The PDK used here is ASAP7 with modified .lib files: the timing, capacitance and power values were changed, while the .lef, .gds and wire RC files are unchanged. All results below are for the modified .lib, and differ from what the original PDK gives.

--- src/rtl/vec_addsub.sv ---
`default_nettype none
// ============================================================================
//  Module   : vec_addsub
//  Purpose  : Element-wise signed vector add/subtract. Pops operand vectors
//             from an upstream FWFT FIFO, computes all elements in parallel
//             into one stage register, then queues the results in a small
//             first-word-fall-through output buffer.
//  Ports    : clock      - rising-edge clock
//             reset      - asynchronous, active-low reset
//             x, y       - operand vectors at the upstream FIFO head
//             op         - 0: x+y, 1: x-y (travels with the head word)
//             in_empty   - upstream FIFO holds no vector
//             in_rd_en   - pops the upstream head
//             out        - output buffer head (zero while empty)
//             out_ovf    - per-element overflow flags of the head
//             out_empty  - output buffer holds no vector
//             out_rd_en  - pops the output buffer head
//             out_count  - vectors held in the output buffer
//  Revision : 1.0 - initial release
// ============================================================================
module vec_addsub #(
   parameter int DATA_WIDTH = 32,
   parameter int ARRAY_SIZE = 3,
   parameter int OUT_DEPTH  = 4,   // power of two, >= 2
   parameter int SATURATE   = 0
) (
   input  logic                                        clock,
   input  logic                                        reset,
   input  logic signed [ARRAY_SIZE-1:0][DATA_WIDTH-1:0] x,
   input  logic signed [ARRAY_SIZE-1:0][DATA_WIDTH-1:0] y,
   input  logic                                        op,
   input  logic                                        in_empty,
   output logic                                        in_rd_en,
   output logic signed [ARRAY_SIZE-1:0][DATA_WIDTH-1:0] out,
   output logic        [ARRAY_SIZE-1:0]                out_ovf,
   output logic                                        out_empty,
   input  logic                                        out_rd_en,
   output logic        [$clog2(OUT_DEPTH):0]           out_count
);

   localparam int c_ptr_w = $clog2(OUT_DEPTH);
   localparam logic [c_ptr_w-1:0] c_ptr_one = 1;
   localparam logic [c_ptr_w:0]   c_cnt_one = 1;
   localparam logic [c_ptr_w+1:0] c_depth   = (c_ptr_w+2)'(OUT_DEPTH);
   localparam logic [DATA_WIDTH-1:0] c_max  = {1'b0, {(DATA_WIDTH-1){1'b1}}};
   localparam logic [DATA_WIDTH-1:0] c_min  = {1'b1, {(DATA_WIDTH-1){1'b0}}};

   typedef logic [ARRAY_SIZE-1:0][DATA_WIDTH-1:0] vec_t;

   // ------------------------------------------------------------------------
   // Reset release synchroniser: the pop path stays idle until the
   // de-assertion of reset has been seen on two clock edges.
   // ------------------------------------------------------------------------
   logic [1:0] r_rst_sync;
   logic       w_run;

   always_ff @(posedge clock or negedge reset) begin
      if (!reset) r_rst_sync <= 2'b00;
      else        r_rst_sync <= {r_rst_sync[0], 1'b1};
   end

   assign w_run = r_rst_sync[1];

   // ------------------------------------------------------------------------
   // Element arithmetic at DATA_WIDTH+1 bits; overflow when the two top bits
   // of the widened result disagree.
   // ------------------------------------------------------------------------
   vec_t                  w_result;
   logic [ARRAY_SIZE-1:0] w_ovf;

   genvar gi;
   generate
      for (gi = 0; gi < ARRAY_SIZE; gi++) begin : g_elem
         logic [DATA_WIDTH:0]   w_wide;
         logic [DATA_WIDTH-1:0] w_res;

         always_comb begin
            if (op) w_wide = {x[gi][DATA_WIDTH-1], x[gi]} - {y[gi][DATA_WIDTH-1], y[gi]};
            else    w_wide = {x[gi][DATA_WIDTH-1], x[gi]} + {y[gi][DATA_WIDTH-1], y[gi]};
         end

         assign w_ovf[gi] = w_wide[DATA_WIDTH] ^ w_wide[DATA_WIDTH-1];

         // The true sign of an overflowed result is the top (extra) bit.
         always_comb begin
            w_res = w_wide[DATA_WIDTH-1:0];
            if ((SATURATE != 0) && w_ovf[gi])
               w_res = w_wide[DATA_WIDTH] ? c_min : c_max;
         end

         assign w_result[gi] = w_res;
      end
   endgenerate

   // ------------------------------------------------------------------------
   // Credit check: the stage register counts against buffer space so a
   // popped vector always has a slot waiting for it.
   // ------------------------------------------------------------------------
   logic                  r_stage_valid;
   vec_t                  r_stage_data;
   logic [ARRAY_SIZE-1:0] r_stage_ovf;
   logic [c_ptr_w:0]      r_count;
   logic [c_ptr_w+1:0]    w_used;

   assign w_used   = {1'b0, r_count} + {{(c_ptr_w+1){1'b0}}, r_stage_valid};
   assign in_rd_en = w_run && !in_empty && (w_used < c_depth);

   always_ff @(posedge clock or negedge reset) begin
      if (!reset) begin
         r_stage_valid <= 1'b0;
         r_stage_data  <= '0;
         r_stage_ovf   <= '0;
      end else begin
         r_stage_valid <= in_rd_en;
         if (in_rd_en) begin
            r_stage_data <= w_result;
            r_stage_ovf  <= w_ovf;
         end
      end
   end

   // ------------------------------------------------------------------------
   // Output buffer. Pointers wrap naturally because OUT_DEPTH is a power of
   // two. Reads while empty are masked so they never move the read pointer.
   // ------------------------------------------------------------------------
   vec_t                  r_mem_data [OUT_DEPTH];
   logic [ARRAY_SIZE-1:0] r_mem_ovf  [OUT_DEPTH];
   logic [c_ptr_w-1:0]    r_wr_ptr;
   logic [c_ptr_w-1:0]    r_rd_ptr;
   logic                  w_wr;
   logic                  w_rd;

   assign w_wr = r_stage_valid;
   assign w_rd = out_rd_en && (r_count != '0);

   always_ff @(posedge clock) begin
      if (w_wr) begin
         r_mem_data[r_wr_ptr] <= r_stage_data;
         r_mem_ovf[r_wr_ptr]  <= r_stage_ovf;
      end
   end

   always_ff @(posedge clock or negedge reset) begin
      if (!reset) begin
         r_wr_ptr <= '0;
         r_rd_ptr <= '0;
         r_count  <= '0;
      end else begin
         if (w_wr) r_wr_ptr <= r_wr_ptr + c_ptr_one;
         if (w_rd) r_rd_ptr <= r_rd_ptr + c_ptr_one;
         if (w_wr && !w_rd)      r_count <= r_count + c_cnt_one;
         else if (!w_wr && w_rd) r_count <= r_count - c_cnt_one;
      end
   end

   // Memory is not reset, so the head is masked to zero while empty.
   assign out_empty = (r_count == '0);
   assign out_count = r_count;
   assign out       = out_empty ? '0 : r_mem_data[r_rd_ptr];
   assign out_ovf   = out_empty ? '0 : r_mem_ovf[r_rd_ptr];

endmodule
`default_nettype wire

--- config.mk ---
export PLATFORM = asap7
export DESIGN_NAME = vec_addsub
export DESIGN_NICKNAME = d
export VERILOG_FILES = /design/src/rtl/vec_addsub.sv
export SDC_FILE = /design/constraint.sdc
export NUM_CORES = 1
export LEC_CHECK = 0
export ABC_AREA = 1
export CORE_ASPECT_RATIO = 0.75
export CORE_MARGIN = 2.5
export CORE_UTILIZATION = 55
export CORNER = TC
export CTS_BUF_LIST = BUFx16f_ASAP7_75t_R
export DETAILED_ROUTE_END_ITERATION = 10
export DONT_BUFFER_PORTS = 1
export PLACE_DENSITY_LB_ADDON = 0.05
export SYNTH_ARGS = -nofsm -noshare
export SYNTH_HDL_FRONTEND = slang
export SYNTH_SLANG_ARGS = --single-unit
export TC_NLDM_LIB_FILES = /design/modified/asap7sc7p5t_AO_RVT_TT_nldm_211120.lib /design/modified/asap7sc7p5t_INVBUF_RVT_TT_nldm_220122.lib /design/modified/asap7sc7p5t_OA_RVT_TT_nldm_211120.lib /design/modified/asap7sc7p5t_SIMPLE_RVT_TT_nldm_211120.lib /design/modified/asap7sc7p5t_SEQ_RVT_TT_nldm_220123.lib
--- constraint.sdc ---
# times in ps, capacitances in fF
create_clock -name clock -period 391 [get_ports clock]
set_input_delay 58.65 -clock clock [delete_from_list [all_inputs] [get_ports clock]]
set_output_delay 58.65 -clock clock [all_outputs]
set_load 2 [all_outputs]
--- asap7_excerpts/config.mk ---
# Some lines of asap7/config.mk
# The design's config.mk overrides what is set with ?=.
export DONT_USE_CELLS          = *x1p*_ASAP7* *xp*_ASAP7*
export DONT_USE_CELLS          += SDF* ICG*
export IO_PLACER_H             ?= M4
export IO_PLACER_V             ?= M5
export PLACE_DENSITY ?= 0.60
export MIN_ROUTING_LAYER       ?= M2
export MIN_CLK_ROUTING_LAYER   ?= M4
export MAX_ROUTING_LAYER       ?= M7
--- asap7_excerpts/tech.lef ---
# Some lines of asap7/lef/asap7_tech_1x_201209.lef
LAYER M2
  TYPE ROUTING ;
  DIRECTION HORIZONTAL ;
  WIDTH 0.018 ;
  PITCH 0.045 0.036 ;
END M2
LAYER M3
  TYPE ROUTING ;
  DIRECTION VERTICAL ;
  PITCH 0.036 ;
  WIDTH 0.018 ;
END M3
LAYER M4
  TYPE ROUTING ;
  DIRECTION HORIZONTAL ;
  PITCH 0.048 ;
  WIDTH 0.024 ;
END M4
LAYER M5
  TYPE ROUTING ;
  DIRECTION VERTICAL ;
  PITCH 0.048 ;
  WIDTH 0.024 ;
END M5
LAYER M6
  TYPE ROUTING ;
  DIRECTION HORIZONTAL ;
  PITCH 0.064 ;
  WIDTH 0.032 ;
END M6
LAYER M7
  TYPE ROUTING ;
  DIRECTION VERTICAL ;
  PITCH 0.064 ;
  WIDTH 0.032 ;
  TYPE ROUTING ;
  DIRECTION VERTICAL ;
END M7
# Some lines of asap7/lef/asap7sc7p5t_28_R_1x_220121a.lef
SITE asap7sc7p5t
  CLASS CORE ;
  SIZE 0.054 BY 0.270 ;
END asap7sc7p5t
--- asap7_excerpts/setRC.tcl ---
# Some lines of asap7/setRC.tcl
# kohm/um and fF/um, for estimates until the routed wires are extracted.
set_layer_rc -layer M2 -resistance 4.62311E-02 -capacitance 1.84542E-01
set_layer_rc -layer M3 -resistance 3.63251E-02 -capacitance 1.53955E-01
set_layer_rc -layer M4 -resistance 2.03083E-02 -capacitance 1.89434E-01
set_layer_rc -layer M5 -resistance 1.93005E-02 -capacitance 1.71593E-01
set_layer_rc -layer M6 -resistance 1.18619E-02 -capacitance 1.76146E-01
set_layer_rc -layer M7 -resistance 1.25311E-02 -capacitance 1.47030E-01
set_wire_rc -signal -resistance 3.23151E-02 -capacitance 1.73323E-01
set_wire_rc -clock -resistance 5.13971E-02 -capacitance 1.44549E-01
--- asap7_excerpts/modified/cells.lib ---
/* Modified .lib (not the original ASAP7 values) */
/* Excerpt of the modified library that the flow read. It holds, for a selection of cell families,
   the type with the most total area after synthesis (run 1). Some cells of the worst setup path
   after synthesis (run 1) are included. Delay tables are given for some arcs of that path, cut to
   the rows and columns near its slews and loads. Where several tables fit an arc's edges, the
   slowest sets its delay; tables that set no delay on this path are left out. Further tables are
   examples, with their first few index points only. Units and nominal conditions, the same in each
   file, are given once. Everything else is left out. */
/* /design/modified/asap7sc7p5t_AO_RVT_TT_nldm_211120.lib (modified) */
library (asap7sc7p5t_AO_RVT_TT_nldm_211120) {
  delay_model : table_lookup;
  capacitive_load_unit (1,ff);
  leakage_power_unit : "1pW";
  time_unit : "1ps";
  voltage_unit : "1V";
  input_threshold_pct_fall : 50;
  input_threshold_pct_rise : 50;
  nom_voltage : 0.7;
  output_threshold_pct_fall : 50;
  output_threshold_pct_rise : 50;
  slew_lower_threshold_pct_fall : 10;
  slew_lower_threshold_pct_rise : 10;
  slew_upper_threshold_pct_fall : 90;
  slew_upper_threshold_pct_rise : 90;
  lu_table_template (delay_template_7x7_x1) {
    variable_1 : input_net_transition;
    variable_2 : total_output_net_capacitance;
  }
  power_lut_template (power_template_7x7_x1) {
    variable_1 : input_transition_time;
    variable_2 : total_output_net_capacitance;
  }
  cell (AO21x1_ASAP7_75t_R) {
    area : 0.08748;
    leakage_power () {
      value : 139.533;
    }
    pin (Y) {
      direction : output;
      function : "(A1 * A2) + (B)";
      max_capacitance : 46.08;
      internal_power () {
        related_pin : "B";
        when : "(!A1 * !A2)";
        rise_power (power_template_7x7_x1) {
          index_1 ("5, 10, 20");
          index_2 ("0.72, 1.44");
          values ( \
            "0.0656968, 0.0683319", \
            "0.0629928, 0.065479", \
            "0.0603434, 0.0624388" \
          );
        }
      }
    }
    pin (A1) {
      direction : input;
      capacitance : 0.594947;
    }
    pin (A2) {
      direction : input;
      capacitance : 0.609921;
    }
    pin (B) {
      direction : input;
      capacitance : 0.610689;
    }
  }
  cell (AOI22x1_ASAP7_75t_R) {
    area : 0.1458;
    pin (Y) {
      direction : output;
      function : "(!A1 * !B1) + (!A1 * !B2) + (!A2 * !B1) + (!A2 * !B2)";
      max_capacitance : 46.08;
      timing () {
        related_pin : "A1";
        timing_sense : negative_unate;
        timing_type : combinational;
        when : "(A2 * !B1 * B2)";
        cell_rise (delay_template_7x7_x1) {
          index_1 ("5, 10, 20");
          index_2 ("1.44, 2.88");
          values ( \
            "10.7999, 14.9413", \
            "11.884, 16.0365", \
            "14.308, 18.4844" \
          );
        }
      }
    }
    pin (A1) {
      direction : input;
      capacitance : 1.14624;
    }
    pin (A2) {
      direction : input;
      capacitance : 1.28985;
    }
    pin (B1) {
      direction : input;
      capacitance : 1.04588;
    }
    pin (B2) {
      direction : input;
      capacitance : 1.19984;
    }
  }
}
/* /design/modified/asap7sc7p5t_INVBUF_RVT_TT_nldm_220122.lib (modified) */
library (asap7sc7p5t_INVBUF_RVT_TT_nldm_211120) {
  lu_table_template (delay_template_7x7_x1) {
    variable_1 : input_net_transition;
    variable_2 : total_output_net_capacitance;
  }
  cell (BUFx2_ASAP7_75t_R) {
    area : 0.0729;
    leakage_power () {
      value : 95.4982;
    }
    pin (Y) {
      direction : output;
      function : "A";
      max_capacitance : 92.16;
    }
    pin (A) {
      direction : input;
      capacitance : 0.395366;
    }
  }
  cell (BUFx6f_ASAP7_75t_R) {
    area : 0.1458;
    pin (Y) {
      direction : output;
      function : "A";
      max_capacitance : 184.32;
      timing () {
        related_pin : "A";
        timing_sense : positive_unate;
        timing_type : combinational;
        cell_fall (delay_template_7x7_x1) {
          index_1 ("5, 10");
          index_2 ("5.76, 11.52");
          values ( \
            "12.1299, 14.6489", \
            "13.3573, 15.8814" \
          );
        }
      }
    }
    pin (A) {
      direction : input;
      capacitance : 0.890124;
    }
  }
  cell (INVx1_ASAP7_75t_R) {
    area : 0.04374;
    leakage_power () {
      value : 40.4155;
    }
    pin (Y) {
      direction : output;
      function : "!A";
      max_capacitance : 46.08;
      timing () {
        related_pin : "A";
        timing_sense : negative_unate;
        timing_type : combinational;
        cell_fall (delay_template_7x7_x1) {
          index_1 ("5, 10, 20, 40, 80");
          index_2 ("0.72, 1.44, 2.88");
          values ( \
            "4.9843, 6.96886, 10.8548", \
            "6.40181, 8.43247, 12.3145", \
            "8.38806, 11.1007, 15.2734", \
            "11.0133, 14.7928, 20.4041", \
            "14.4067, 19.6859, 27.5532" \
          );
        }
      }
    }
    pin (A) {
      direction : input;
      capacitance : 0.508341;
    }
  }
}
/* /design/modified/asap7sc7p5t_OA_RVT_TT_nldm_211120.lib (modified) */
library (asap7sc7p5t_OA_RVT_TT_nldm_211120) {
  lu_table_template (delay_template_7x7_x1) {
    variable_1 : input_net_transition;
    variable_2 : total_output_net_capacitance;
  }
  cell (OA21x2_ASAP7_75t_R) {
    area : 0.10206;
    leakage_power () {
      value : 129.81;
    }
    pin (Y) {
      direction : output;
      function : "(A1 * B) + (A2 * B)";
      max_capacitance : 92.16;
    }
    pin (A1) {
      direction : input;
      capacitance : 0.599059;
    }
    pin (A2) {
      direction : input;
      capacitance : 0.631682;
    }
    pin (B) {
      direction : input;
      capacitance : 0.618466;
    }
  }
  cell (OAI21x1_ASAP7_75t_R) {
    area : 0.11664;
    pin (Y) {
      direction : output;
      function : "(!A1 * !A2) + (!B)";
      max_capacitance : 46.08;
      timing () {
        related_pin : "A2";
        timing_sense : negative_unate;
        timing_type : combinational;
        cell_rise (delay_template_7x7_x1) {
          index_1 ("5, 10");
          index_2 ("0.72, 1.44");
          values ( \
            "9.50562, 12.1148", \
            "10.7556, 13.3721" \
          );
        }
      }
    }
    pin (A1) {
      direction : input;
      capacitance : 1.20139;
    }
    pin (A2) {
      direction : input;
      capacitance : 1.0287;
    }
    pin (B) {
      direction : input;
      capacitance : 1.35075;
    }
  }
}
/* /design/modified/asap7sc7p5t_SIMPLE_RVT_TT_nldm_211120.lib (modified) */
library (asap7sc7p5t_SIMPLE_RVT_TT_nldm_211120) {
  lu_table_template (delay_template_7x7_x1) {
    variable_1 : input_net_transition;
    variable_2 : total_output_net_capacitance;
  }
  power_lut_template (power_template_7x7_x1) {
    variable_1 : input_transition_time;
    variable_2 : total_output_net_capacitance;
  }
  cell (AND2x2_ASAP7_75t_R) {
    area : 0.08748;
    leakage_power () {
      value : 119.829;
    }
    pin (Y) {
      direction : output;
      function : "(A * B)";
      max_capacitance : 92.16;
      timing () {
        related_pin : "A";
        timing_sense : positive_unate;
        timing_type : combinational;
        cell_rise (delay_template_7x7_x1) {
          index_1 ("5, 10");
          index_2 ("1.44, 2.88, 5.76");
          values ( \
            "20.2102, 23.937, 30.4119", \
            "21.47, 25.1856, 31.6854" \
          );
        }
      }
    }
    pin (A) {
      direction : input;
      capacitance : 0.502659;
    }
    pin (B) {
      direction : input;
      capacitance : 0.547375;
    }
  }
  cell (FAx1_ASAP7_75t_R) {
    area : 0.20412;
    pin (CON) {
      direction : output;
      function : "(!A * !B) + (!A * !CI) + (!B * !CI)";
      max_capacitance : 46.08;
      timing () {
        related_pin : "CI";
        timing_sense : negative_unate;
        timing_type : combinational;
        when : "(!A * B)";
        cell_rise (delay_template_7x7_x1) {
          index_1 ("10, 20");
          index_2 ("1.44, 2.88");
          values ( \
            "17.8555, 25.7426", \
            "19.9981, 27.8744" \
          );
        }
      }
    }
    pin (SN) {
      direction : output;
      function : "(A * B * !CI) + (A * !B * CI) + (!A * B * CI) + (!A * !B * !CI)";
      max_capacitance : 46.08;
    }
    pin (A) {
      direction : input;
      capacitance : 1.62599;
    }
    pin (B) {
      direction : input;
      capacitance : 1.77707;
    }
    pin (CI) {
      direction : input;
      capacitance : 1.33007;
    }
  }
  cell (MAJx2_ASAP7_75t_R) {
    area : 0.13122;
    leakage_power () {
      value : 131.749;
    }
    pin (Y) {
      direction : output;
      function : "(A * B) + (A * C) + (B * C)";
      max_capacitance : 92.16;
    }
    pin (A) {
      direction : input;
      capacitance : 0.53188;
    }
    pin (B) {
      direction : input;
      capacitance : 1.00366;
    }
    pin (C) {
      direction : input;
      capacitance : 0.853519;
    }
  }
  cell (NAND2x1_ASAP7_75t_R) {
    area : 0.08748;
    leakage_power () {
      value : 82.112;
    }
    pin (Y) {
      direction : output;
      function : "(!A) + (!B)";
      max_capacitance : 46.08;
      timing () {
        related_pin : "A";
        timing_sense : negative_unate;
        timing_type : combinational;
        cell_fall (delay_template_7x7_x1) {
          index_1 ("5, 10");
          index_2 ("1.44, 2.88");
          values ( \
            "10.9276, 15.652", \
            "12.4723, 17.2231" \
          );
        }
      }
    }
    pin (A) {
      direction : input;
      capacitance : 0.742637;
    }
    pin (B) {
      direction : input;
      capacitance : 0.742748;
    }
  }
  cell (NOR2x1_ASAP7_75t_R) {
    area : 0.08748;
    leakage_power () {
      value : 95.1928;
    }
    pin (Y) {
      direction : output;
      function : "(!A * !B)";
      max_capacitance : 46.08;
      timing () {
        related_pin : "A";
        timing_sense : negative_unate;
        timing_type : combinational;
        cell_fall (delay_template_7x7_x1) {
          index_1 ("10, 20");
          index_2 ("0.72, 1.44");
          values ( \
            "6.28764, 7.76958", \
            "8.1966, 9.85608" \
          );
        }
      }
      internal_power () {
        related_pin : "B";
        rise_power (power_template_7x7_x1) {
          index_1 ("5, 10");
          index_2 ("0.72, 1.44");
          values ( \
            "0.187026, 0.190692", \
            "0.181097, 0.186737" \
          );
        }
      }
    }
    pin (A) {
      direction : input;
      capacitance : 0.881197;
    }
    pin (B) {
      direction : input;
      capacitance : 0.895118;
    }
  }
  cell (OR2x2_ASAP7_75t_R) {
    area : 0.08748;
    leakage_power () {
      value : 130.662;
    }
    pin (Y) {
      direction : output;
      function : "(A) + (B)";
      max_capacitance : 92.16;
      timing () {
        related_pin : "A";
        timing_sense : positive_unate;
        timing_type : combinational;
        cell_rise (delay_template_7x7_x1) {
          index_1 ("5, 10");
          index_2 ("1.44, 2.88");
          values ( \
            "12.8962, 15.2477", \
            "14.1258, 16.4884" \
          );
        }
      }
    }
    pin (A) {
      direction : input;
      capacitance : 0.405374;
    }
    pin (B) {
      direction : input;
      capacitance : 0.416611;
    }
  }
  cell (TIEHIx1_ASAP7_75t_R) {
    area : 0.04374;
    leakage_power () {
      value : 0.640088;
    }
    pin (H) {
      direction : output;
      function : "1";
    }
  }
  cell (XOR2x2_ASAP7_75t_R) {
    area : 0.16038;
    leakage_power () {
      value : 325.441;
    }
    pin (Y) {
      direction : output;
      function : "(A * !B) + (!A * B)";
      max_capacitance : 92.16;
      timing () {
        related_pin : "A";
        timing_sense : positive_unate;
        timing_type : combinational;
        when : "!B";
        cell_rise (delay_template_7x7_x1) {
          index_1 ("5, 10, 20");
          index_2 ("1.44, 2.88, 5.76");
          values ( \
            "13.8864, 16.2415, 20.2777", \
            "14.6136, 16.967, 21.0032", \
            "15.962, 18.3044, 22.3265" \
          );
        }
      }
    }
    pin (A) {
      direction : input;
      capacitance : 1.02213;
    }
    pin (B) {
      direction : input;
      capacitance : 1.07895;
    }
  }
}
/* /design/modified/asap7sc7p5t_SEQ_RVT_TT_nldm_220123.lib (modified) */
library (asap7sc7p5t_SEQ_RVT_TT_nldm_220123) {
  lu_table_template (delay_template_7x7) {
    variable_1 : input_net_transition;
    variable_2 : total_output_net_capacitance;
  }
  power_lut_template (passive_power_template_7x1) {
    variable_1 : input_transition_time;
  }
  cell (DFFHQNx1_ASAP7_75t_R) {
    area : 0.2916;
    leakage_power () {
      value : 199.871;
    }
    pin (QN) {
      direction : output;
      function : "IQN";
      max_capacitance : 46.08;
      timing () {
        related_pin : "CLK";
        timing_sense : non_unate;
        timing_type : rising_edge;
        cell_rise (delay_template_7x7) {
          index_1 ("5, 10, 20");
          index_2 ("0.72, 1.44, 2.88");
          values ( \
            "32.3511, 35.7134, 41.1895", \
            "33.5418, 36.9079, 42.3852", \
            "35.79, 39.1571, 44.6338" \
          );
        }
      }
    }
    pin (CLK) {
      direction : input;
      capacitance : 0.389284;
      internal_power () {
        when : "(!D * !QN)";
        fall_power (passive_power_template_7x1) {
          index_1 ("5, 10, 20");
          values ( \
            "0.367256, 0.365059, 0.361284" \
          );
        }
      }
    }
    pin (D) {
      direction : input;
      capacitance : 0.458234;
    }
    ff (IQN,IQNN) {
      clocked_on : "CLK";
      next_state : "!D";
    }
  }
}
Results with the modified .lib:
* Word-level counts from Yosys, hierarchy flattened
Memory sizes are Yosys's and may differ from the RTL's.
Index checks and enable logic that the tools add are counted.
** Word-level totals
- Input port bits :: 197
- Latch bits :: 0
- ROM bits :: 0
- Memories kept :: 2
- Memory bits (writable) :: 396
- Output and inout port bits :: 104
- Register bits after elaboration :: 109
** Cells by class
- Multiply operators :: 0
- $add $sub $neg :: 11
- Magnitude comparators :: 1
- Divide/modulo/power cells :: 0
- Reduce and logical (&&, ||, !) cells :: 11
- Eq/ne operators :: 0
- Mux-type cells :: 9
- Bitwise logic cells :: 3
- Shifts and indexed selects :: 0
** Memories
- r_mem_data :: depth 4, width 96, read ports 1, clocked after Yosys merged registers in 0, write ports 1, RTL line 126 : vec_t r_mem_data [OUT_DEPTH];
- r_mem_ovf :: depth 4, width 3, read ports 1, clocked after Yosys merged registers in 0, write ports 1, RTL line 127 : logic [ARRAY_SIZE-1:0] r_mem_ovf [OUT_DEPTH];
** Operators with widths (number)
- 32-bit by 32-bit adder with 33-bit output :: 3
- 33-bit 2-to-1 mux :: 3
- 32-bit by 32-bit subtractor with 33-bit output :: 3
- 96-bit 2-to-1 mux :: 1
- 3-bit 2-to-1 mux :: 3
- 1-bit logical AND :: 5
- 2-bit by 1-bit adder with 2-bit output (second input constant) :: 2
- 3-bit by 1-bit adder with 4-bit output :: 1
- 4-bit by 3-bit < comparator with 1-bit output (second input constant) :: 1
- 3-bit by 1-bit adder with 3-bit output (second input constant) :: 1
- 1-bit zero test :: 3
- 3-bit zero test :: 1
- 3-bit nonzero test :: 1
- 3-bit by 1-bit subtractor with 3-bit output (second input constant) :: 1
- 1-bit bitwise XOR :: 3
- 1-bit 2-to-1 mux :: 2
- 2-bit nonzero test :: 1

* Longest topological paths before layout
Gate-level depths: netlist (run 1).
- Word-level depth :: 5
- Mapped depth :: 26
- Depth with buffers taken out :: 25

* Worst setup path after synthesis (run 1)
No wires, ideal clock.
- Kind :: in2reg
- Start point :: input op
- End point :: register r_stage_ovf[0]
- Cell stages on the path :: 23
- Required time :: 374.3 ps
- Path buffers :: 4
- Setup slack :: 53.7 ps
- Arrival time :: 320.6 ps
- Path through :: BUFx3 BUFx6f BUFx3 BUFx3 AOI22x1 INVx1 FAx1 INVx1 NOR3x1 INVx1 AOI22x1 AOI21x1 NOR2x1 NOR2x1 NOR3x1 NOR2x2 INVx1 NAND2x1 AOI21x1 NOR2x1 NOR2x1 NOR2x1 OAI21x1
** On the way
- Word-level cells in the longest chain between the ends :: 2
** RTL lines
- start, declared :: RTL line 31 : input logic op,
- 33-bit 2-to-1 mux :: RTL line 78 : if (op) w_wide = {x[gi][DATA_WIDTH-1], x[gi]} - {y[gi][DATA_WIDTH-1], y[gi]};
- 1-bit bitwise XOR :: RTL line 82 : assign w_ovf[gi] = w_wide[DATA_WIDTH] ^ w_wide[DATA_WIDTH-1];
- end signal, assigned :: RTL line 117 : r_stage_ovf <= w_ovf;
- end, declared :: RTL line 101 : logic [ARRAY_SIZE-1:0] r_stage_ovf;
Every way passes these cells.
A chain may end at the register's enable or synchronous reset.

* Worst setup path after layout (run 1)
- Start point :: input op
- End point :: register r_stage_ovf[2]
Same word-level chain as after synthesis.

* Cells and area after synthesis (run 1), for the excerpt's cell types
** Cells by type
- DFFHQNx1 :: number 396, area 115.474 µm²
- NOR2x1 :: number 1149, area 100.515 µm²
- AO21x1 :: number 704, area 61.586 µm²
- XOR2x2 :: number 179, area 28.708 µm²
- INVx1 :: number 533, area 23.313 µm²
- BUFx2 :: number 202, area 14.726 µm²
- OA21x2 :: number 122, area 12.451 µm²
- NAND2x1 :: number 92, area 8.048 µm²
- MAJx2 :: number 35, area 4.593 µm²
- OAI21x1 :: number 23, area 2.683 µm²
- AND2x2 :: number 27, area 2.362 µm²
- OR2x2 :: number 13, area 1.137 µm²
- BUFx6f :: number 6, area 0.875 µm²
- AOI22x1 :: number 5, area 0.729 µm²
- FAx1 :: number 3, area 0.612 µm²
- TIEHIx1 :: number 1, area 0.044 µm²
- types not in the excerpt (25) :: number 795, area 131.512 µm²
- total :: number 4285, area 509.367 µm²

* Slew, load and delay along the worst setup path after synthesis (run 1)
No wires, ideal clock.
** Launch
- Kind :: in2reg
- Arrival at the input port :: 58.6 ps
** Arcs
- BUFx3 :: timing arc A->Y, edge in and out fall->fall, input slew 0.0 ps, fanout 5, output load 3.97 fF, arc delay 12.5 ps
- BUFx6f :: timing arc A->Y, edge in and out fall->fall, input slew 9.1 ps, fanout 10, output load 10.89 fF, arc delay 15.4 ps
- BUFx3 :: timing arc A->Y, edge in and out fall->fall, input slew 11.4 ps, fanout 10, output load 9.39 fF, arc delay 19.4 ps
- BUFx3 :: timing arc A->Y, edge in and out fall->fall, input slew 17.0 ps, fanout 10, output load 10.43 fF, arc delay 21.6 ps
- AOI22x1 :: timing arc B1->Y, edge in and out fall->rise, input slew 18.5 ps, fanout 2, output load 1.25 fF, arc delay 13.4 ps
- INVx1 :: timing arc A->Y, edge in and out rise->fall, input slew 16.5 ps, fanout 1, output load 1.33 fF, arc delay 9.8 ps
- FAx1 :: timing arc CI->CON, edge in and out fall->rise, input slew 10.8 ps, fanout 2, output load 1.59 fF, arc delay 18.8 ps
- INVx1 :: timing arc A->Y, edge in and out rise->fall, input slew 33.1 ps, fanout 1, output load 1.09 fF, arc delay 11.9 ps
- NOR3x1 :: timing arc C->Y, edge in and out fall->rise, input slew 12.8 ps, fanout 1, output load 0.51 fF, arc delay 8.0 ps
- INVx1 :: timing arc A->Y, edge in and out rise->fall, input slew 8.7 ps, fanout 1, output load 1.13 fF, arc delay 7.2 ps
- AOI22x1 :: timing arc A1->Y, edge in and out fall->rise, input slew 8.3 ps, fanout 2, output load 2.07 fF, arc delay 13.4 ps
- AOI21x1 :: timing arc A2->Y, edge in and out rise->fall, input slew 20.7 ps, fanout 2, output load 1.92 fF, arc delay 10.9 ps
- NOR2x1 :: timing arc B->Y, edge in and out fall->rise, input slew 13.7 ps, fanout 2, output load 2.05 fF, arc delay 9.8 ps
- NOR2x1 :: timing arc B->Y, edge in and out rise->fall, input slew 13.8 ps, fanout 3, output load 2.78 fF, arc delay 10.4 ps
- NOR3x1 :: timing arc A->Y, edge in and out fall->rise, input slew 14.9 ps, fanout 1, output load 1.64 fF, arc delay 9.5 ps
- NOR2x2 :: timing arc A->Y, edge in and out rise->fall, input slew 13.8 ps, fanout 5, output load 3.90 fF, arc delay 9.6 ps
- INVx1 :: timing arc A->Y, edge in and out fall->rise, input slew 11.6 ps, fanout 1, output load 0.74 fF, arc delay 7.7 ps
- NAND2x1 :: timing arc A->Y, edge in and out rise->fall, input slew 8.6 ps, fanout 2, output load 2.06 fF, arc delay 14.1 ps
- AOI21x1 :: timing arc A2->Y, edge in and out fall->rise, input slew 19.1 ps, fanout 1, output load 0.85 fF, arc delay 10.5 ps
- NOR2x1 :: timing arc A->Y, edge in and out rise->fall, input slew 11.9 ps, fanout 1, output load 0.88 fF, arc delay 7.0 ps
- NOR2x1 :: timing arc A->Y, edge in and out fall->rise, input slew 7.3 ps, fanout 1, output load 0.90 fF, arc delay 6.6 ps
- NOR2x1 :: timing arc B->Y, edge in and out rise->fall, input slew 7.6 ps, fanout 1, output load 1.03 fF, arc delay 5.6 ps
- OAI21x1 :: timing arc A2->Y, edge in and out fall->rise, input slew 7.5 ps, fanout 1, output load 0.46 fF, arc delay 9.2 ps
** End of the path
- Arrival time :: 320.6 ps
- Required time :: 374.3 ps
- Setup slack :: 53.7 ps

Results with the modified .lib:
==> results of run 1 <==
==> power by group <==
group | leakage [nW] | total, mW | switching, mW | internal (mW)
Clock | 14.0 | 1.09 | 0.467 | 0.625
Combinational | 246 | 3.71 | 2.30 | 1.41
Sequential | 95.5 | 2.53 | 0.649 | 1.88
Total | 355 | 7.33 | 3.42 | 3.92
==> critical path, delay by kind of cell <==
family          cells  cell delay, ps
buf+inv             3              27
simple gates       12             127
compound gates      2              72
xor+xnor            1              30
==> metal layers <==
metal / global-route usage (%) / part of all wire [%] / up-vias
M1: - / - / 13382
M2: 29.3 / 48 / 17850
M3: 15.6 / 37 / 1564
M4: 3.91 / 11 / 247
M5: 2.77 / 4.4 / 2
M6: 0 / 0 / 0
M7: 0 / 0 / -
==> cell usage after synthesis, drive strengths merged (12+ instances only) <==
| cell | count |
|---|---|
| AO21 | 706 |
| NAND2 | 112 |
| DFFASRHQN | 109 |
| NOR2 | 1171 |
| OA21 | 122 |
| XNOR2 | 48 |
| AOI21 | 348 |
| BUF | 227 |
| INV | 556 |
| AND3 | 12 |
| OAI21 | 23 |
| DFFHQN | 396 |
| NOR3 | 168 |
| MAJ | 35 |
| OR2 | 13 |
| XOR2 | 183 |
| AND2 | 27 |
==> flip-flops by register name (all words and copies together), names as in the netlist <==
register / flops
r_mem_data: 384
out_count: 3
r_stage_valid: 1
r_mem_ovf: 12
r_stage_ovf: 3
r_rst_sync: 2
r_wr_ptr: 2
r_rd_ptr: 2
r_stage_data: 96
==> through the flow <==
| stage | utilization [%] | cells | power (mW) | instance area [um2] |
|---|---|---|---|---|
| floorplan | - | 4394 | 5.72 | 514 |
| finish | 57.5 | 4528 | 7.33 | 523 |
| global route | 57.5 | 4528 | 7.69 | 523 |
| global placement | 56.0 | 4463 | 6.27 | 510 |
| detailed placement | 56.0 | 4463 | 6.29 | 510 |
| CTS | 57.5 | 4528 | 7.39 | 523 |
==> logic make-up after synthesis <==
family,Yosys count
other,1
buffers and inverters,783
AO/OA/AOI/OAI,1218
XOR/XNOR,231
adder cells (fa/ha/maj),38
flip-flops,505
AND/OR/NAND/NOR,1509
==> cell type report <==
type                       count  area share (%)
tap                          241            1.34
multi-input combinational   2996            59.3
tie                          110           0.920
timing repair buffer          58            1.15
inverter                     556            4.75
sequential                   505            30.0
clock inverter                25           0.245
clock buffer                  37            2.27
==> how the worst min path moves through the flow <==
stage | startpoint | cells past startpoint | to
CTS | reset | 0 | r_stage_data[88]
finish | reset | 0 | r_stage_data[77]
global route | reset | 0 | r_stage_data[72]
floorplan | r_rst_sync[0] | 1 | r_rst_sync[1]
global placement | r_rst_sync[0] | 1 | r_rst_sync[1]
detailed placement | r_rst_sync[0] | 1 | r_rst_sync[1]
==> summary.txt, run 1 <==
Run status
  • Status: finished clean

Clocking
  • CTS Root Cell: BUFx16f
  • TritonCTS clock tree: done
  • CTS Buf Count: 34
  • Resized cells post-CTS: 0
  • Skew-Pair Late Insertion Delay: 47 ps
  • Post-CTS setup buffer count: 0
  • Worst-path clk slew: 10 ps
  • CTS Sinks: a little over 500
  • Number of H-tree levels: 2
  • Clock buffer depth: 3
  • Hold_buf cts: 3

STA
  • Final period util: 94.6%
  • Skew final: 5.01 ps
  • Setup_tns: 0 ps
  • RSZ-0062 raised after global routing: false
  • Fin worst setup slack: 21.3 ps
  • Final hold slack: 8.59 ps
  • Fmax: 2700 MHz
  • Worst-margin pin slew: roughly 280 ps
  • Slew Limit Fails: 0
  • Final Hold Fails: 0
  • Worst slew margin: 12.9%
  • Final setup fails: 0
  • Min Tclk post-route: 370 ps

Worst setup path
  • Most used cell, CP: NOR2x1
  • Worst stage delay on the critical path: between 60 and 70 ps
  • FF-to-FF End: r_stage_data[33]
  • Crit Path Max Fanout: between 100 and 150
  • Worst Reg2Reg Path Length in Cells: 9
  • CP required: 422 ps
  • Crit path cell chain: AOI21x1 > XNOR2x2 > INVx1 > NOR2x1 > OR2x2 > NOR2x1 > NAND2x1 > NOR3x1 > INVx1 > AOI21x1 > INVx2 > NOR3x1 > NOR2x1 > NOR2x1 > NOR2x1 > NOR2x1 > NOR3x1 > NOR2x1
  • Worst setup SP type: input port
  • Worst reg2reg startpoint: out_count[0]
  • Worst Path Arrival: 401 ps
  • Setup crit start: op
  • Setup Crit Path Kind: in -> reg
  • Critical path destination: r_stage_ovf[2]
  • Worst Setup End Kind: flop
  • Reg2reg setup slack: 111 ps
  • Slowest cell on crit path: AOI21x1

Floorplanning
  • Num rows: 96
  • Starting Density: between 50% and 60%
  • Ports: 301
  • Die area: 0.00126 mm2
  • Core footprint: ~900 um2
  • Die H: 31.4 um
  • Die W: 40.1 um

Global route
  • First-pass GRT wire length: 16700 um
  • Total grt overflow: 0
  • All-layer global routing usage: 10.4%
  • Largest net degree at the start of global routing: approximately 110
  • Vias in the first global route: 28057

Detailed routing
  • M2 wire length: 5360 um
  • Total number of vias: 33045
  • Via density per instance: 7.30
  • DRC viols: 0
  • Length of routed M4 wiring: around 1200 um
  • ANT nets after route: 0
  • Wire per inst: 2.48 um
  • Initial DRC Count: slightly above 700
  • Total Routed Length: 11200 um
  • First-pass DRT Iterations: 4
  • M3 wire len: 4180 um

Place
  • IO Port Bufs: 0
  • Final HPWL DP: 8760 um
  • Routability cong.: 0.586
  • DP Worst Slack: 56.9 ps

Yosys
  • FF+latch count, synth: between 500 and 600
  • Count of unique library cells instantiated by Yosys: 41
  • Avg Cell Area, Syn: 0.119 um2
  • Post-synth ARST share: between 20 and 25%
  • Mapped Area: slightly above 500 um2
  • Ys flop type: DFFHQNx1
  • Top post-synthesis cells by area: DFFHQNx1 (23%), NOR2x1 (20%), AO21x1 (12%), DFFASRHQNx1 (8.1%), AOI21x1 (8.0%)
  • Synth area leader: DFFHQNx1
  • Register area share after synthesis: a little under a third
  • Yosys warns: 1
  • Main combinational cell family by area after synthesis: simple AND/OR/NAND/NOR gates
  • Adder-Cell Fraction of Synth Area: 1.02%
  • Compound-cell area share of the yosys netlist: 23.7%
  • Post-synthesis simple-gate area fraction: 28.9%
  • Top-area cell type share of the netlist area: 22.7%
  • XOR/XNOR share of the synthesized area: 7.30%
  • Syn Inst Count: roughly 4300

Worst hold path
  • HP Class: in -> async

Final layout
  • Filler Cell Count: 5216
  • Commonest non-fill, non-tap cell in the layout: NOR2x1
  • Fraction of layout cells with a size suffix above 1: roughly 14%
  • Area grow syn2layout: 2.68%
  • Multi-input gate area: 310 um2
  • Ant. Diodes: 0
  • Nets: 4461
  • Reg area: around 160 um2
  • Most frequent cells in the layout: NOR2x1 (1149), AO21x1 (704), INVx1 (546)

Power
  • Worst ir drop on vdd: ~6600 uV
  • PwrDens: 14000 mW/mm2
  • Pleak: 355 nW

Job
  • Max-Cap Viols: 0
(Power assumes the default switching activity.)
==> inputs of run 2 (changes only) <==
--- a/config.mk
+++ b/config.mk
@@ -8,7 +8,7 @@
 export ABC_AREA = 1
 export CORE_ASPECT_RATIO = 0.75
 export CORE_MARGIN = 2.5
-export CORE_UTILIZATION = 55
+export CORE_UTILIZATION = 45
 export CORNER = TC
 export CTS_BUF_LIST = BUFx16f_ASAP7_75t_R
 export DETAILED_ROUTE_END_ITERATION = 10
==> constraint.sdc (replaced) <==
# times in ps, capacitances in fF
create_clock -name clock -period 364 [get_ports clock]
set_input_delay 54.6 -clock clock [delete_from_list [all_inputs] [get_ports clock]]
set_output_delay 54.6 -clock clock [all_outputs]
set_load 2 [all_outputs]
Results with the modified .lib:
==> summary.txt, run 2 (synthesis results as in run 1) <==
Detailed routing
  • Via density per instance: 7.19
  • Wire per inst: about 2.7 um
  • Total Routed Length: 12100 um
  • Initial DRC Count: 581
  • Total number of vias: around 33000
  • First-pass DRT Iterations: 5
  • DRC viols: 0
  • ANT nets after route: 0

STA
  • Worst slew margin: around half
  • Final Hold Fails: 0
  • Setup_tns: 0 ps
  • Min Tclk post-route: 327 ps
  • Slew Limit Fails: 0
  • RSZ-0062 raised after global routing: false
  • Final period util: 89.9%
  • Worst-margin pin slew: 161 ps
  • Skew final: 5.35 ps
  • Final setup fails: 0
  • Fmax: 3060 MHz
  • Fin worst setup slack: about 37 ps

Clocking
  • Skew-Pair Late Insertion Delay: between 40 and 50 ps
  • Worst-path clk slew: 10 ps
  • CTS Root Cell: BUFx16f
  • CTS Buf Count: 36
  • Resized cells post-CTS: 0
  • Clock buffer depth: 3
  • CTS Sinks: 505
  • TritonCTS clock tree: done
  • Post-CTS setup buffer count: 0
  • Number of H-tree levels: 2

Final layout
  • Utilization after layout: 46.9%
  • Top Registers: r_mem_data (384), r_stage_data (96), r_mem_ovf (12)
  • Nets: approximately 4500
  • Number of flip-flops in the largest register: ~380
  • Most frequent cells in the layout: NOR2x1 (1149), AO21x1 (704), INVx1 (534)
  • Ant. Diodes: 0
  • Area grow syn2layout: 3.22%
  • Filler Cell Count: 6175
  • Finished Layout Cells: 4564
  • Fraction of layout cells with a size suffix above 1: 14.5%
  • Commonest non-fill, non-tap cell in the layout: NOR2x1
  • Largest Register: r_mem_data

Global route
  • Gr busiest metal: M2
  • All-layer global routing usage: around a tenth
  • Total grt overflow: 0
  • First-pass GRT wire length: around 18000 um
  • M4 Use GR: under 10%
  • M3 global-route usage: 14.5%
  • GRT M2 Usage: 26.5%
  • Vias in the first global route: ~28000
  • Largest net degree at the start of global routing: between 100 and 150

Run status
  • Status: finished clean

Power
  • Total Power: approximately 8 mW
  • PwrDens: 15200 mW/mm2
  • Pleak: 358 nW
  • Worst ir drop on vdd: 6490 uV

Place
  • Final HPWL DP: 9440 um
  • IO Port Bufs: 0
  • Routability cong.: 0.569
  • DP Worst Slack: 25.7 ps
  • Dpl cells: 4498

Worst hold path
  • HP Class: in -> async

Worst setup path
  • Setup Crit Path Kind: reg -> out
  • Crit Path Max Fanout: 22
  • Worst Path Arrival: 273 ps
  • Worst setup SP type: flop
  • CP required: 309 ps
  • Worst Setup End Kind: output port

Floorplanning
  • Num rows: 107
  • Die H: ~34 um
  • Ports: 301
  • Die area: 0.00150 mm2
  • Starting Density: 45.5%
  • Die W: 43.8 um
  • Core footprint: 0.00112 mm2

Job
  • Max-Cap Viols: 0
-- run 2: cell types whose count changed in the layout (fill, tap and decap cells not counted), moves of 2 or more --
cell,before,now
INVx6,1,3
INVx2,27,33
BUFx3,38,41
INVx1,546,534
BUFx6f,17,22
-- run 2: routing by layer --
metal  vias up  wire length (um)
M1       13399                 -
M2       17951              6050
M3        1232              4480
M4         248              1030
M5           0               571
M6           0                 0
M7           -                 0
-- run 2: area by class of cell --
class | instances | area (um2) | share of cell area (%)
Multi-Input combinational cell | 2996 | 310 | 59.0
Sequential cell | 505 | 157 | 29.8
Inverter | 556 | 24.8 | 4.72
Clock buffer | 38 | 12.2 | 2.32
Tap cell | 268 | 7.81 | 1.49
Timing Repair Buffer | 67 | 7.09 | 1.35
Tie cell | 110 | 4.81 | 0.915
Clock inverter | 24 | 1.90 | 0.360
-- run 2: power by group --
part	internal (mW)	total, mW	switching (mW)
Combinational	1.52	4.02	2.50
Clock	0.695	1.23	0.536
Sequential	2.02	2.72	0.697
Total	4.24	7.98	3.74
-- run 2: worst max-delay path, stage by stage (launching register included) --
cell and delay, ps:
DFFASRHQNx1 52, NAND2x1 34, NOR2x1 19, INVx2 45, BUFx3 34, OA21x2 30
-- run 2: through the flow --
stage / cell area (um2) / hold slack [ps]
2_1_floorplan: 514 / 31.4
3_3_place_gp: 511 / 31.6
3_5_place_dp: 511 / 31.9
4_1_cts: 526 / 8.12
5_1_grt: 526 / 10.1
6_report: 526 / 12.2
-- run 2: worst paths after layout --
path / start / to / slack [ps] / cells after the start
setup / recovery: out_count[0] / out[46] / 37 / 5
hold / removal: reset / r_stage_data[17] / 12 / 1
setup reg to reg: r_stage_valid / r_mem_data[2][45] / 120 / 5
hold reg to reg: r_rst_sync[0] / r_rst_sync[1] / 31 / 1
max in group asynchronous: reset / r_stage_data[24] / 301 / 1
min in group clock: x[32] / r_stage_data[32] / 26 / 2
-- run 2: repair_timing --
item | in CTS | in global routing
hold buffers | 4 | 0
hold endpoints to repair | 46 | 0
endpoints found under the setup margin | 0 | 0
==> inputs of run 3 (changes only) <==
--- a/config.mk
+++ b/config.mk
@@ -14,6 +14,7 @@
 export DETAILED_ROUTE_END_ITERATION = 10
 export DONT_BUFFER_PORTS = 1
 export PLACE_DENSITY_LB_ADDON = 0.05
+export RECOVER_POWER = 25
 export SYNTH_ARGS = -nofsm -noshare
 export SYNTH_HDL_FRONTEND = slang
 export SYNTH_SLANG_ARGS = --single-unit
Results with the modified .lib:
==> summary.txt, run 3 (synthesis results as in run 1) <==
Run status
  • Status: finished clean

Final layout
  • Number of flip-flops in the largest register: between 300 and 400
  • Ant. Diodes: 0
  • Nets: roughly 4500
  • Most frequent cells in the layout: NOR2x1 (1149), AO21x1 (704), INVx1 (534)
  • Utilization after layout: 46.9%
  • Finished Layout Cells: 4564
  • Top Registers: r_mem_data (384), r_stage_data (96), r_mem_ovf (12)
  • Final instance area: roughly 530 um2
  • Area grow syn2layout: 3.14%
  • Commonest non-fill, non-tap cell in the layout: NOR2x1
  • Fraction of layout cells with a size suffix above 1: 14.5%
  • Largest Register: r_mem_data

Worst setup path
  • Setup Crit Path Kind: reg -> out
  • Worst setup SP type: flop
  • Worst Setup End Kind: output port
  • Worst Path Arrival: approximately 270 ps
  • Crit Path Max Fanout: 22
  • CP required: 309 ps

Place
  • Routability cong.: 0.569
  • IO Port Bufs: 0
  • Dpl cell area: 511 um2
  • Final HPWL DP: 9440 um
  • Dpl cells: 4498

Clocking
  • Clock buffer depth: 3
  • Skew-Pair Late Insertion Delay: 49 ps
  • CTS Buf Count: 36
  • Post-CTS setup buffer count: 0
  • TritonCTS clock tree: done
  • CTS Root Cell: BUFx16f
  • Worst-path clk slew: 10 ps
  • CTS Sinks: 505
  • Hold_buf cts: 4
  • Resized cells post-CTS: 0
  • Number of H-tree levels: 2

STA
  • Worst-margin pin slew: 202 ps
  • Final period util: 89.9%
  • Fmax: between 3000 and 4000 MHz
  • Slew Limit Fails: 0
  • RSZ-0062 raised after global routing: false
  • Final setup fails: 0
  • Min Tclk post-route: 327 ps
  • Worst slew margin: 36.9%
  • Setup_tns: 0 ps
  • Final hold slack: 11.6 ps
  • Final Hold Fails: 0
  • Skew final: about 5.6 ps

Power
  • Worst ir drop on vdd: around 6500 uV
  • Pleak: 357 nW
  • PwrDens: 15200 mW/mm2

Detailed routing
  • M2 wire length: ~6000 um
  • Total Routed Length: 12100 um
  • Wire per inst: about 2.7 um
  • DRC viols: 0
  • Initial DRC Count: 553
  • Length of routed M4 wiring: between 1000 and 1500 um
  • Via density per instance: 7.19
  • M3 wire len: 4480 um
  • Total number of vias: 32796
  • ANT nets after route: 0
  • First-pass DRT Iterations: 5

Floorplanning
  • Core footprint: 0.00112 mm2
  • Starting Density: 45.5%
  • Die W: 43.8 um
  • Ports: 301
  • Die area: roughly 0.0015 mm2
  • Num rows: 107
  • Die H: 34.1 um

Job
  • Max-Cap Viols: 0

Global route
  • First-pass GRT wire length: 17600 um
  • All-layer global routing usage: a little under a tenth
  • Vias in the first global route: 28374
  • Largest net degree at the start of global routing: 105
  • Total grt overflow: 0

Worst hold path
  • HP Class: in -> async
## run 3: routing by layer
layer | up-vias | share of wire [%] | global-route usage, %
M5 | 2 | 4.7 | 2.62
M6 | 0 | 0.066 | 0
M3 | 1217 | 37 | 14.5
M2 | 17925 | 50 | 26.5
M7 | - | 0 | 0
M1 | 13399 | - | -
M4 | 253 | 8.4 | 3.31
## run 3: layout make-up
cell class / instances / area (um2)
well taps: 268 / 7.81
fillers: 6184 / 595
clock buffers: 38 / 12.2
inverters: 556 / 24.8
tie cells: 110 / 4.81
repair buffers: 67 / 6.65
clock inverters: 24 / 1.90
multi-input cells: 2996 / 310
flip-flops and latches: 505 / 157
## run 3: power by group
part           switching (mW)  internal (mW)
Sequential              0.696           2.02
Combinational            2.50           1.52
Clock                   0.536          0.695
## run 3: final timing paths
check	from	to	slack [ps]	cells after the start
max	out_count[0]	out[46]	37	5
min	reset	r_stage_data[17]	12	1
max reg2reg	r_stage_valid	r_mem_data[2][45]	83	5
min reg2reg	r_rst_sync[0]	r_rst_sync[1]	31	1
max in group asynchronous	reset	r_stage_data[24]	301	1
min in group clock	x[32]	r_stage_data[32]	25	2
## run 3: through the flow
stage	setup slack [ps]	power [mW]
floorplan	30.7	6.15
detailed placement	25.7	6.82
finish	36.7	7.97
CTS	25.5	8.08
global placement	27.6	6.82
global route	17.7	8.40
## run 3: worst max-delay path: stages, from the launching register on
cell,delay [ps]
DFFASRHQNx1,52
NAND2x1,34
NOR2x1,19
INVx2,45
BUFx3,34
OA21x2,30
